[src/rtl/fetch_pc_if.sv]
// Fetch-stage bus: front-end control and predictor inputs toward the PC unit,
// plus the PC, flush and status outputs coming back.
interface fetch_pc_if #(
    parameter int PC_W = 13
);
    logic            stall;
    logic [5:0]      if_opcode;
    logic            pred_taken;
    logic [PC_W-1:0] pred_target;
    logic            ex_resolve;
    logic            ex_taken;
    logic [PC_W-1:0] ex_target;
    logic [PC_W-1:0] pc;
    logic            flush;
    logic            mispredict;
    logic            fifo_full;
    logic            underflow_err;
    logic [15:0]     mp_count;

    modport master (
        output stall, if_opcode, pred_taken, pred_target,
        output ex_resolve, ex_taken, ex_target,
        input  pc, flush, mispredict, fifo_full, underflow_err, mp_count
    );

    modport slave (
        input  stall, if_opcode, pred_taken, pred_target,
        input  ex_resolve, ex_taken, ex_target,
        output pc, flush, mispredict, fifo_full, underflow_err, mp_count
    );
endinterface

[src/rtl/fetch_pc_unit.sv]
// Fetch PC generator: selects hold / predicted target / sequential PC, tracks
// in-flight predictions in a FIFO and redirects + flushes on EX mispredicts.
module fetch_pc_unit #(
    parameter int PC_W       = 13,
    parameter int PC_INC     = 1,
    parameter int RESET_PC   = 0,
    parameter int BEQ_OP     = 4,
    parameter int PRED_DEPTH = 4
) (
    input  logic       clk,
    input  logic       rst_n,
    fetch_pc_if.slave  bus
);
    localparam int PTR_W = $clog2(PRED_DEPTH);
    localparam int CNT_W = PTR_W + 1;

    typedef enum logic [1:0] {RUN, FULL, REDIRECT} state_t;

    state_t           r_state;
    logic [PC_W-1:0]  r_pc;
    logic             r_flush;
    logic             r_mis;
    logic             r_uf;
    logic [15:0]      r_mp;
    logic [PTR_W-1:0] r_rd;
    logic [PTR_W-1:0] r_wr;
    logic [CNT_W-1:0] r_cnt;

    logic             r_q_taken  [PRED_DEPTH];
    logic [PC_W-1:0]  r_q_target [PRED_DEPTH];
    logic [PC_W-1:0]  r_q_fall   [PRED_DEPTH];

    function automatic logic [15:0] sat_inc16(input logic [15:0] v);
        return (v == 16'hFFFF) ? v : v + 16'd1;
    endfunction

    logic            w_is_br;
    logic [PC_W-1:0] w_pc_inc;
    logic            w_empty;
    logic            w_full;
    logic            w_pop;
    logic            w_mis;
    logic            w_can_push;
    logic            w_fetch;
    logic            w_blocked;
    logic            w_push;
    logic            w_advance;

    assign w_is_br    = (bus.if_opcode == 6'(BEQ_OP));
    assign w_pc_inc   = r_pc + PC_W'(PC_INC);
    assign w_empty    = (r_cnt == '0);
    assign w_full     = (r_cnt == CNT_W'(PRED_DEPTH));
    assign w_pop      = bus.ex_resolve & ~w_empty;
    assign w_mis      = w_pop & ((bus.ex_taken != r_q_taken[r_rd]) |
                                 (bus.ex_taken & r_q_taken[r_rd] &
                                  (bus.ex_target != r_q_target[r_rd])));
    // A correct pop frees a slot in the same cycle, so a full FIFO can still accept.
    assign w_can_push = ~w_full | w_pop;
    assign w_fetch    = (r_state != REDIRECT) & ~bus.stall & ~w_mis;
    assign w_blocked  = w_fetch & w_is_br & ~w_can_push;
    assign w_push     = w_fetch & w_is_br & w_can_push;
    assign w_advance  = w_fetch & ~w_blocked;

    always_ff @(posedge clk or negedge rst_n) begin
        if (!rst_n) begin
            r_state <= RUN;
            r_pc    <= PC_W'(RESET_PC);
            r_flush <= 1'b0;
            r_mis   <= 1'b0;
            r_uf    <= 1'b0;
            r_mp    <= '0;
            r_rd    <= '0;
            r_wr    <= '0;
            r_cnt   <= '0;
        end else begin
            r_flush <= w_mis;
            r_mis   <= w_mis;
            if (bus.ex_resolve && w_empty)
                r_uf <= 1'b1;
            if (w_mis) begin
                r_mp    <= sat_inc16(r_mp);
                r_pc    <= bus.ex_taken ? bus.ex_target : r_q_fall[r_rd];
                r_cnt   <= '0;
                r_rd    <= '0;
                r_wr    <= '0;
                r_state <= REDIRECT;
            end else begin
                if (w_advance)
                    r_pc <= (w_is_br && bus.pred_taken) ? bus.pred_target : w_pc_inc;
                if (w_push)
                    r_wr <= r_wr + PTR_W'(1);
                if (w_pop)
                    r_rd <= r_rd + PTR_W'(1);
                r_cnt   <= r_cnt + CNT_W'(w_push) - CNT_W'(w_pop);
                r_state <= w_blocked ? FULL : RUN;
            end
        end
    end

    // Prediction payload is pure data; occupancy is tracked by r_cnt.
    always_ff @(posedge clk) begin
        if (w_push) begin
            r_q_taken[r_wr]  <= bus.pred_taken;
            r_q_target[r_wr] <= bus.pred_target;
            r_q_fall[r_wr]   <= w_pc_inc;
        end
    end

    assign bus.pc            = r_pc;
    assign bus.flush         = r_flush;
    assign bus.mispredict    = r_mis;
    assign bus.fifo_full     = w_full;
    assign bus.underflow_err = r_uf;
    assign bus.mp_count      = r_mp;
endmodule

[src/flat_wrapper.sv]
// flat-port wrapper written by rule: the top's interface ports become plain ports
module fetch_pc_unit_flat 
#(
    parameter int PC_W       = 13,
    parameter int PC_INC     = 1,
    parameter int RESET_PC   = 0,
    parameter int BEQ_OP     = 4,
    parameter int PRED_DEPTH = 4
)
  (clk, rst_n, bus_stall, bus_if_opcode, bus_pred_taken, bus_pred_target, bus_ex_resolve, bus_ex_taken, bus_ex_target, bus_pc, bus_flush, bus_mispredict, bus_fifo_full, bus_underflow_err, bus_mp_count);
  fetch_pc_if #(.PC_W(PC_W)) bus_i ();
  input  logic clk;
  input  logic rst_n;
  input wire logic [$bits(bus_i.stall)-1:0] bus_stall;
  input wire logic [$bits(bus_i.if_opcode)-1:0] bus_if_opcode;
  input wire logic [$bits(bus_i.pred_taken)-1:0] bus_pred_taken;
  input wire logic [$bits(bus_i.pred_target)-1:0] bus_pred_target;
  input wire logic [$bits(bus_i.ex_resolve)-1:0] bus_ex_resolve;
  input wire logic [$bits(bus_i.ex_taken)-1:0] bus_ex_taken;
  input wire logic [$bits(bus_i.ex_target)-1:0] bus_ex_target;
  output wire logic [$bits(bus_i.pc)-1:0] bus_pc;
  output wire logic [$bits(bus_i.flush)-1:0] bus_flush;
  output wire logic [$bits(bus_i.mispredict)-1:0] bus_mispredict;
  output wire logic [$bits(bus_i.fifo_full)-1:0] bus_fifo_full;
  output wire logic [$bits(bus_i.underflow_err)-1:0] bus_underflow_err;
  output wire logic [$bits(bus_i.mp_count)-1:0] bus_mp_count;
  assign bus_i.stall = bus_stall;
  assign bus_i.if_opcode = bus_if_opcode;
  assign bus_i.pred_taken = bus_pred_taken;
  assign bus_i.pred_target = bus_pred_target;
  assign bus_i.ex_resolve = bus_ex_resolve;
  assign bus_i.ex_taken = bus_ex_taken;
  assign bus_i.ex_target = bus_ex_target;
  assign bus_pc = bus_i.pc;
  assign bus_flush = bus_i.flush;
  assign bus_mispredict = bus_i.mispredict;
  assign bus_fifo_full = bus_i.fifo_full;
  assign bus_underflow_err = bus_i.underflow_err;
  assign bus_mp_count = bus_i.mp_count;
  fetch_pc_unit #(.PC_W(PC_W), .PC_INC(PC_INC), .RESET_PC(RESET_PC), .BEQ_OP(BEQ_OP), .PRED_DEPTH(PRED_DEPTH)) u_core (.clk(clk), .rst_n(rst_n), .bus(bus_i));
endmodule
[config.mk]
export PLATFORM = asap7
export DESIGN_NAME = fetch_pc_unit_flat
export DESIGN_NICKNAME = d
export VERILOG_FILES = /design/src/rtl/fetch_pc_if.sv /design/src/rtl/fetch_pc_unit.sv /design/src/flat_wrapper.sv
export SDC_FILE = /design/constraint.sdc
export NUM_CORES = 1
export LEC_CHECK = 0
export BUFFER_PORTS_ARGS = -buffer_cell BUFx2_ASAP7_75t_R
export CAP_MARGIN = 20
export CORE_UTILIZATION = 45
export CORNER = TC
export DETAILED_ROUTE_END_ITERATION = 8
export SKIP_CTS_REPAIR_TIMING = 1
export SYNTH_ARGS = -nofsm -noshare
export SYNTH_HDL_FRONTEND = slang
export SYNTH_SLANG_ARGS = --single-unit
[constraint.sdc]
# times in ps, capacitances in fF
create_clock -name clk -period 700 [get_ports clk]
set_input_delay 105 -clock clk [delete_from_list [all_inputs] [get_ports clk]]
set_output_delay 105 -clock clk [all_outputs]
set_load 0.5 [all_outputs]
==> results by group, run 1 <==
Synthesis
  • Fraction of registers with async set/reset: 26.5%
  • Biggest area consumer among synthesized cells: DFFHQNx1
  • Post-synthesis xor/xnor area fraction: 4.71%
  • Mapped cell area: ~110 µm²
  • Simple-Gate Fraction of Synth Area: 23.6%
  • Adder-cell area share of the yosys netlist: 0.182%
  • Post-synth top area share: between 20 and 30%
  • Synth Register Bits: between 100 and 150
  • Syn Inst Count: 860
  • Area contributors post-synth: DFFHQNx1 (28%), DFFASRHQNx1 (13%), NAND2x1 (12%)
  • Largest family of logic cells by synthesized area: simple AND/OR/NAND/NOR gates
  • Synth cell types: 36
  • Compound-gate portion of the synthesized area: between 20% and 30%
  • Syn avg cell area: roughly 0.13 µm²
  • Seq/Total Area, Yosys: 41.2%
  • Ys Warns: 1
  • Ys flop type: DFFHQNx1

Clock tree
  • CTS Sinks: 147
  • Clock latency on the worst-skew pair: 86 ps
  • Num CTS Buffers: 17
  • Clock-pin slew on the worst setup and hold paths: 16 ps
  • H-tree levels: 4
  • CTS tree: built
  • Clock root buffer: BUFx4
  • CTS Buffer Depth: 2

GRT
  • Gr ovfl total: 0
  • Largest net degree at the start of global routing: 88
  • Number of global-route vias before repair: 6,728
  • First-pass GRT wire length: 3570 µm
  • Tot GR Track Use: 8.83%

Placement
  • Input/output buffers: 70
  • HPWL Detailed: 1530 µm
  • Cells after DPL: 1,036
  • Placement Setup Slack: 113 ps
  • GP Congestion: 0.558

Drt
  • DR DRC count: 0
  • Final wirelength: 2310 µm
  • Pre-Repair DR Iteration Count: 4
  • Drt initial violations: 122
  • Final ANT Viol Nets: 0
  • Wire per inst: 2.16 µm
  • Via/cell ratio: roughly 7.0
  • DR vias: 7,512

Timing
  • Final Max Tran Viols: 0
  • RSZ-0062 raised after global routing: no
  • Fin. Hold Viols: 0
  • Final min period: 626 ps
  • Fin crit share: 89.4%
  • Setup Viol. Count Final: 0
  • Hold Slack: 48.1 ps
  • F_max: 1600 MHz
  • Rel. slew slack: 40.3%
  • Least-Margin Pin Slew: 191 ps
  • Worst Clk Skew: approximately 6.4 ps
  • Worst setup margin: 73.9 ps
  • Setup TNS: 0 ps

Setup path
  • Worst R2R Setup Slack: 74 ps
  • Critical path type: reg2reg
  • CP Launch Type: register
  • Setup crit end kind: register
  • CP delay by family, top: simple AND/OR/NAND/NOR gates
  • Buf/Inv on CP: 1
  • Worst Path Arrival: roughly 700 ps
  • Crit path cell chain: BUFx6f > AND2x2 > AO21x1 > OA22x2 > OR5x1 > OR5x1 > OR5x2 > NAND2x2 > AND3x1 > FAx1 > XNOR2x2 > AND2x2
  • CP Max Fanout: just under 90
  • Slowest library cell on the worst path: DFFASRHQNx1
  • Req. time, crit path: 765 ps
  • Worst path max stage delay: 72 ps

Layout
  • Non-filler cells in the finished layout: about 1.1k
  • Nets: approximately 1,000
  • Fraction of layout instances using a drive strength above 1: 39.0%
  • Inserted Diodes: 0
  • Layout area overhead: 10.7%
  • Core Util, Final: 50.4%

Die
  • Row Count: 58
  • Chip width: 17.8 µm
  • Full die area: 317 µm²
  • Die height: 17.8 µm
  • Core area: around 250 µm²
  • Starting Density: between 40% and 50%
  • Num ports: 71

Hold path
  • Worst hold path type: in2reg

Power
  • Leak: 0.113 µW
  • Power per cell area: a little over 7000 mW/mm²
  • Peak VDD IR: 2.34 mV

Status
  • Status: completed

Job
  • Max_cap viols: 0
==> per-stage QoR <==
stage	cell area [µm²]	power, µW
final	124	900
after global routing	124	931
after CTS	124	905
after detailed placement	119	679
after global placement	119	680
after floorplan	114	627
==> metal layers <==
metal	vias up	global-route usage [%]	routed length, µm
M1	2977	-	-
M2	4177	22.0	1030
M3	311	17.2	1080
M4	47	2.24	153
M5	0	1.82	39
M6	0	0	0
M7	-	0	0
==> cell usage after synthesis, drive strengths merged (6+ instances only) <==
cell and count:
OAI21 7, OR2 11, OR5 6, AND2 42, OR4 14, AO21 63, AND3 17, XNOR2 27
XOR2 6, NAND2 157, OA211 42, INV 76, OA21 120, NOR3 6, AOI21 15, OR3 29
DFFASRHQN 39, NOR2 9, BUF 57, DFFHQN 108
==> cell families after synthesis <==
| group | after synthesis |
|---|---|
| compound gates | 253 |
| xor+xnor | 33 |
| fa+ha+maj | 1 |
| buf+inv | 133 |
| flops | 147 |
| other cells | 1 |
| simple gates | 292 |
==> where the power goes <==
part / internal (µW) / switching [µW]
sequential: 289 / 34.9
clock: 121 / 108
combinational: 179 / 168
==> final timing paths <==
kind	startpoint	to	depth (start not counted)
min in group asynchronous	rst_n	u_core.bus.underflow_err	1
worst max register to register	u_core.r_rd[0]	u_core.r_cnt[2]	12
worst min-delay path	bus_ex_resolve	u_core.bus.underflow_err	3
worst max-delay path	u_core.r_rd[0]	u_core.r_cnt[2]	12
max in group asynchronous	rst_n	u_core.bus.pc[9]	1
worst min register to register	u_core.bus.underflow_err	u_core.bus.underflow_err	1
==> layout make-up <==
type	instances	area [µm²]
Clock buffer	20	3.82
Fill cell	1303	122
Clock inverter	12	1.57
Tap cell	116	3.38
Sequential cell	147	46.3
Multi-Input combinational cell	579	58.2
Inverter	76	3.40
Timing Repair Buffer	79	6.12
Tie cell	39	1.71
==> flip-flops by register name (all words and copies together) (netlist names) <==
register / flops
u_core.r_q_target: 52
u_core.bus.flush: 1
u_core.r_rd: 2
u_core.bus.underflow_err: 1
u_core.r_wr: 2
u_core.bus.pc: 13
u_core.r_q_fall: 52
u_core.r_q_taken: 4
u_core.r_state: 1
u_core.bus.mp_count: 16
u_core.r_cnt: 3
==> worst register-to-register path, stage delays in order (launching register included) <==
cell and delay (ps):
DFFASRHQNx1 72, BUFx6f 44, AND2x2 105, AO21x1 27, OA22x2 27, OR5x1 41, OR5x1 48, OR5x2 71
NAND2x2 53, AND3x1 47, FAx1 21, XNOR2x2 34, AND2x2 19
==> placed cells by master (no fill, tap or decap), types with 7 or more instances in the layout <==
master	count
NAND2x1	156
OA21x2	120
DFFHQNx1	108
INVx1	73
BUFx2	71
AO21x1	57
AND2x2	42
OA211x2	42
DFFASRHQNx1	39
TIEHIx1	39
OR3x1	29
XNOR2x2	27
AND3x1	17
BUFx10	17
AOI21x1	15
OR4x1	14
OR2x2	11
NOR2x1	9
OAI21x1	7
Note: power is estimated with default switching activity, not from simulation.
==> run 2, diff against run 1 <==
- BUFFER_PORTS_ARGS: -buffer_cell BUFx2_ASAP7_75t_R -> unset
- DONT_BUFFER_PORTS: unset -> 1
- SLEW_MARGIN: unset -> 20
==> results by group, run 2 (synthesis gave the netlist of run 1 again) <==
Die
  • Chip width: 17.8 µm (unchanged)
  • Row Count: 58 (unchanged)
  • Full die area: 317 µm² (unchanged)
  • Die height: 17.8 µm (unchanged)
  • Num ports: 71 (unchanged)
  • Core area: 247 µm² (unchanged)
  • Starting Density: 45.5% (unchanged)

Timing
  • Rel. slew slack: 43.8% (+3.5 points)
  • Fin. Hold Viols: 0 (unchanged)
  • Fin crit share: 87.0% (-2.5 points)
  • Worst Clk Skew: 6.08 ps (-0.269 ps)
  • Setup Viol. Count Final: 0 (unchanged)
  • F_max: 1640 MHz (+2.9%)
  • RSZ-0062 raised after global routing: no
  • Final min period: 609 ps (-17.4 ps)
  • Least-Margin Pin Slew: 180 ps (-11.2 ps)
  • Final Max Tran Viols: 0 (unchanged)
  • Setup TNS: 0 ps (unchanged)

Placement
  • GP Congestion: 0.573 (+2.6%)
  • Input/output buffers: 0 (-100%)
  • Cells after DPL: 966 (-6.8%)
  • HPWL Detailed: 1630 µm (+7.0%)

Layout
  • Filler instances: 1,233 (-5.4%)
  • Nets: 909 (-7.1%)
  • Commonest non-fill, non-tap cells in the layout: NAND2x1 (156), OA21x2 (120), DFFHQNx1 (108)
  • Most common cell after layout, fill and taps aside: NAND2x1
  • Non-filler cells in the finished layout: 999 (-6.5%)
  • Reg area: 46.3 µm² (unchanged)
  • Fraction of layout instances using a drive strength above 1: 34.2% (-4.8 points)
  • Area occupied by multi-input gates: 58.2 µm² (unchanged)
  • Inserted Diodes: 0 (unchanged)
  • Layout area overhead: 6.43%

Drt
  • Pre-Repair DR Iteration Count: 4 (unchanged)
  • Drt initial violations: 117 (-4.1%)
  • Final ANT Viol Nets: 0 (unchanged)
  • Wire per inst: 2.41 µm (+11%)
  • Final wirelength: 2400 µm (+4.3%)
  • DR DRC count: 0 (unchanged)
  • Via/cell ratio: 7.39 (+5.1%)
  • DR vias: 7,386 (-1.7%)

Setup path
  • Critical path type: reg2reg
  • CP Max Fanout: 87 (unchanged)
  • Reg2reg end: u_core.r_q_target[1][6]
  • Worst R2R Setup Slack: 91 ps (+17 ps)
  • CP Launch Type: register
  • Setup crit end kind: register
  • Worst r2r src: u_core.r_rd[0]
  • Worst Reg-to-Reg Cells: 11 (-1)
  • Req. time, crit path: 770 ps (+6 ps)
  • Worst Path Arrival: 679 ps (-12 ps)

Clock tree
  • CTS tree: built
  • Clock root buffer: BUFx4
  • CTS Sinks: 147 (unchanged)
  • Num CTS Buffers: 17 (unchanged)
  • CTS Buffer Depth: 2 (unchanged)
  • H-tree levels: 4 (unchanged)
  • Clock-pin slew on the worst setup and hold paths: 17 ps (about the same)
  • Clock latency on the worst-skew pair: 85 ps (about the same)

Job
  • Max_cap viols: 0 (unchanged)

Power
  • Peak VDD IR: 3.96 mV (+69%)
  • Leak: 0.107 µW (-5.0%)
  • Pint: 564 µW (-4.2%)
  • Clock Power Share: 25.9% (+0.4 points)
  • NetSw: 310 µW (-0.28%)
  • Power per cell area: 7310 mW/mm² (+1.1%)
  • Comb power frac: 37.2% (-1.3 points)
  • Part of the power in registers: 36.9% (+0.9 points)
  • Switching share of power: 35.5% (+0.92 points)

Hold path
  • Hold EP: u_core.bus.underflow_err
  • Worst hold path type: in2reg
  • Hold depth: 2 (-1)
  • Min-Delay Startpoint: bus_ex_resolve

GRT
  • Gr ovfl total: 0 (unchanged)
  • Tot GR Track Use: 9.27% (+0.44 points)
  • Largest net degree at the start of global routing: 88 (unchanged)
  • Number of global-route vias before repair: 6,921 (+2.9%)
  • First-pass GRT wire length: 3750 µm (+5.0%)

Status
  • Status: completed
## run 2: changes by cell type in the layout (fill, tap and decap cells not counted)
cell / before / now
BUFx2: 71 / 1
INVx4: 1 / 5
CKINVDCx6p67: 1 / 3
INVx3: 6 / 4
BUFx6f: 4 / 3
BUFx8: 1 / 0
CKINVDCx5p33: 1 / 0
## run 2: worst max-delay path by stage
stage	start	to	slack (ps)
floorplan	u_core.r_rd[0]	u_core.r_cnt[2]	182
global placement	u_core.r_rd[0]	u_core.r_q_target[1][9]	132
detailed placement	u_core.r_rd[0]	u_core.r_q_target[1][5]	123
CTS	u_core.r_rd[0]	u_core.r_q_target[1][5]	120
global route	u_core.r_rd[0]	u_core.r_q_target[1][7]	104
finish	u_core.r_rd[0]	u_core.r_q_target[1][6]	91
## run 2: per-layer routing
layer	track usage [%]	wire length, µm	up-vias
M5	2.31	68	0
M1	-	-	2839
M6	0	0	0
M2	21.5	962	4140
M4	3.23	218	55
M3	18.4	1150	352
M7	0	0	-
## run 2: power by group through the flow
| stage | Combinational (µW) | Clock, µW | Sequential (µW) |
|---|---|---|---|
| 6_report | 325 | 227 | 323 |
| 5_1_grt | 341 | 237 | 325 |
| 4_1_cts | 324 | 229 | 323 |
| 3_5_place_dp | 323 | 0 | 331 |
| 3_3_place_gp | 321 | 0 | 330 |
| 2_1_floorplan | 302 | 0 | 325 |
## run 2: critical path: stages, from the launching register on
cell and delay (ps):
DFFASRHQNx1 73, BUFx10 46, AND2x2 54, AO21x1 24
XNOR2x2 26, AO221x1 30, OR4x1 40, OR5x2 70
AO21x2 81, BUFx6f 54, NAND2x1 16, OA21x2 23
## run 2: cell type report
type	count	area share, %
multi-input cells	579	48.6
flip-flops and latches	147	38.7
inverters	76	2.84
well taps	116	2.83
clock buffers	17	2.82
clock inverters	15	1.80
tie cells	39	1.43
repair buffers	10	0.963
## run 2: metrics by stage
| stage | setup WS, ps | hold WS (ps) | cell area [µm²] | util [%] | power (µW) |
|---|---|---|---|---|---|
| 2_1_floorplan | 182 | 53.6 | 114 | - | 627 |
| 6_report | 91.3 | 24.1 | 120 | 48.4 | 875 |
| 3_5_place_dp | 123 | 57.3 | 114 | 46.2 | 654 |
| 5_1_grt | 104 | 19.5 | 120 | 48.4 | 904 |
| 4_1_cts | 120 | -6.54 | 120 | 48.4 | 877 |
| 3_3_place_gp | 132 | 55.7 | 114 | 46.2 | 652 |
==> run 3, diff against run 2 <==
- ABC_AREA: unset -> 1
- CORE_UTILIZATION: 45 -> 55
- PLACE_DENSITY: unset -> 0.73
==> results by group, run 3 <==
Status
  • Status: completed

Drt
  • Pre-Repair DR Iteration Count: 6 (+2)
  • Final wirelength: 2980 µm (+24%)
  • Drt initial violations: 238 (+100%)
  • M2 WL: 1150 µm (+19%)
  • Wire per inst: 2.16 µm (-10%)
  • DR vias: 10.1k (+36%)
  • Final ANT Viol Nets: 0 (unchanged)
  • Wire length on M3: 1440 µm (+25%)
  • Via/cell ratio: 7.29 (-1.4%)
  • Routed wl M4: 325 µm (+49%)
  • DR DRC count: 0 (unchanged)

Power
  • Pwr Total: 1110 µW (+27%)
  • Switching share of power: 43.5% (+8.0 points)
  • Peak VDD IR: 4.05 mV (+2.2%)
  • Comb power frac: 49.2% (+12 points)
  • NetSw: 484 µW (+56%)
  • Part of the power in registers: 29.6% (-7.3 points)
  • Leak: 0.123 µW (+15%)
  • Power per cell area: 7190 mW/mm² (-1.6%)
  • Pint: 628 µW (+11%)
  • Clock Power Share: 21.3% (-4.6 points)

Die
  • Core area: 265 µm² (+7.3%)
  • Starting Density: 56.1% (+11 points)
  • Full die area: 340 µm² (+7.2%)
  • Die height: 18.4 µm (+3.6%)
  • Num ports: 71 (unchanged)
  • Chip width: 18.4 µm (+3.6%)
  • Row Count: 60 (+3.4%)

GRT
  • M2 Use GR: 26.5% (+5.0 points)
  • Number of global-route vias before repair: 8,965 (+30%)
  • Tot GR Track Use: 10.7% (+1.5 points)
  • M3 usage: 21.2% (+2.8 points)
  • Largest net degree at the start of global routing: 102 (+16%)
  • GRT busiest layer: M2
  • Gr ovfl total: 0 (unchanged)
  • First-pass GRT wire length: 4710 µm (+25%)
  • M4 usage: 2.81% (-0.42 points)

Synthesis
  • Syn Inst Count: 1,255 (+46%)
  • Post-synth top area share: 21.2% (-6.8 points)
  • Top-count cell post-synth: NAND2x1
  • Synth cell types: 30 (-17%)
  • Synth top cells by count: NAND2x1 (251), INVx1 (182), OAI21x1 (146), DFFHQNx1 (108), AO21x1 (98)
  • Biggest area consumer among synthesized cells: DFFHQNx1
  • Fraction of registers with async set/reset: 26.5% (unchanged)
  • Seq/Total Area, Yosys: 31.1% (-10 points)
  • Syn avg cell area: 0.118 µm² (-9.4%)
  • Mapped cell area: 149 µm² (+32%)
  • Ys Warns: 1 (unchanged)
  • Synth Register Bits: 147 (unchanged)
  • Area contributors post-synth: DFFHQNx1 (21%), NAND2x1 (15%), OAI21x1 (11%)
  • Ys flop type: DFFHQNx1

Timing
  • Least-Margin Pin Slew: 251 ps (+71.0 ps)
  • Rel. slew slack: 21.7% (-22 points)
  • RSZ-0062 raised after global routing: no
  • Fin. Hold Viols: 0 (unchanged)
  • Hold Slack: 18.7 ps (-5.41 ps)
  • Setup Viol. Count Final: 0 (unchanged)
  • Final min period: 638 ps (+29.0 ps)
  • Final Max Tran Viols: 0 (unchanged)
  • F_max: 1570 MHz (-4.5%)
  • Fin crit share: 91.1% (+4.1 points)
  • Worst Clk Skew: 10.4 ps (+4.36 ps)
  • Setup TNS: 0 ps (unchanged)

Layout
  • Reg area: 46.3 µm² (unchanged)
  • Nets: 1,288 (+42%)
  • Commonest non-fill, non-tap cells in the layout: NAND2x1 (251), INVx1 (181), OAI21x1 (146)
  • Area occupied by multi-input gates: 87.1 µm² (+50%)
  • Core Util, Final: 58.3% (+9.9 points)
  • Inserted Diodes: 0 (unchanged)
  • Non-filler cells in the finished layout: 1,382 (+38%)
  • Fraction of layout instances using a drive strength above 1: 11.2% (-23 points)
  • Most common cell after layout, fill and taps aside: NAND2x1
  • Layout area overhead: 4.05%
  • Filler instances: 1,425 (+16%)

Hold path
  • Hold EP: u_core.bus.underflow_err
  • Worst hold path type: in2reg
  • Hold depth: 1 (-1)
  • Min-Delay Startpoint: bus_ex_resolve

Placement
  • HPWL Detailed: 2070 µm (+27%)
  • Input/output buffers: 0 (unchanged)
  • GP Congestion: 0.563 (-1.7%)
  • Cells after DPL: 1,349 (+40%)

Setup path
  • Worst r2r src: u_core.r_rd[0]
  • Setup crit end kind: register
  • Reg2reg end: u_core.r_q_fall[2][12]
  • Req. time, crit path: 769 ps (about the same)
  • Worst Reg-to-Reg Cells: 15 (+4)
  • Critical path type: reg2reg
  • Worst R2R Setup Slack: 62 ps (-29 ps)
  • CP Max Fanout: 101 (+16%)
  • CP Launch Type: register
  • Worst Path Arrival: 707 ps (+28 ps)

Clock tree
  • Num CTS Buffers: 17 (unchanged)
  • CTS Sinks: 147 (unchanged)
  • Clock root buffer: BUFx4
  • Clock-pin slew on the worst setup and hold paths: 19 ps (+2 ps)
  • Clock latency on the worst-skew pair: 89 ps (+4 ps)
  • CTS tree: built
  • H-tree levels: 4 (unchanged)
  • CTS Buffer Depth: 2 (unchanged)

Job
  • Max_cap viols: 0 (unchanged)
## run 3: routing by layer
layer | vias to the layer above | part of all wire (%)
M1 | 3939 | -
M4 | 61 | 11
M5 | 0 | 2.3
M6 | 0 | 0
M3 | 550 | 48
M7 | - | 0
M2 | 5527 | 38
## run 3: cell type report
type                    instances  share of cell area [%]
inverters                     186                    5.32
tie cells                      39                    1.10
clock buffers                  17                    2.18
well taps                     120                    2.26
clock inverters                15                    1.63
repair buffers                 19                    1.25
flip-flops and latches        147                    29.9
multi-input cells             839                    56.3
## run 3: worst max-delay path, cell delays in order (launching register included)
cell         delay (ps)
DFFASRHQNx1          68
BUFx6f               69
NOR2x1               52
INVx1                20
AOI21x1              15
OAI21x1              22
NOR2x1               14
NAND2x1              13
NOR2x1               15
NAND2x1              13
OAI21x1              15
NAND3x1              18
BUFx3                43
INVx2                79
AO21x1               52
NAND2x1              12
## run 3: kinds of logic after synthesis
logic type	Yosys count	synth area share (%)
simple gates	478	31.6
compound gates	333	24.0
buf+inv	268	10.2
flops	147	31.1
xor+xnor	27	2.91
fa+ha+maj	1	0.137
other cells	1	0.0294
## run 3: how the worst max path moves through the flow
stage | from | end | slack, ps | cells past startpoint
finish | u_core.r_rd[0] | u_core.r_q_fall[2][12] | 62 | 15
global route | u_core.r_rd[0] | u_core.r_q_fall[2][12] | 63 | 14
CTS | u_core.r_rd[0] | u_core.r_q_target[0][9] | 127 | 14
detailed placement | u_core.r_rd[0] | u_core.r_q_target[2][9] | 127 | 14
global placement | u_core.r_rd[0] | u_core.r_q_target[2][8] | 131 | 15
floorplan | u_core.r_rd[0] | u_core.r_cnt[2] | 250 | 17
## run 3: power by group through the flow
stage               combinational [µW]  clock [µW]  sequential (µW)
finish                             547         236              329
global route                       574         245              331
CTS                                545         237              329
detailed placement                 543           0              337
global placement                   539           0              337
floorplan                          511           0              331
## run 3: metrics by stage
step | setup WS [ps] | cell area, µm²
4_1_cts | 127 | 155
2_1_floorplan | 250 | 150
5_1_grt | 63.3 | 155
3_5_place_dp | 127 | 149
6_report | 62.3 | 155
3_3_place_gp | 131 | 149
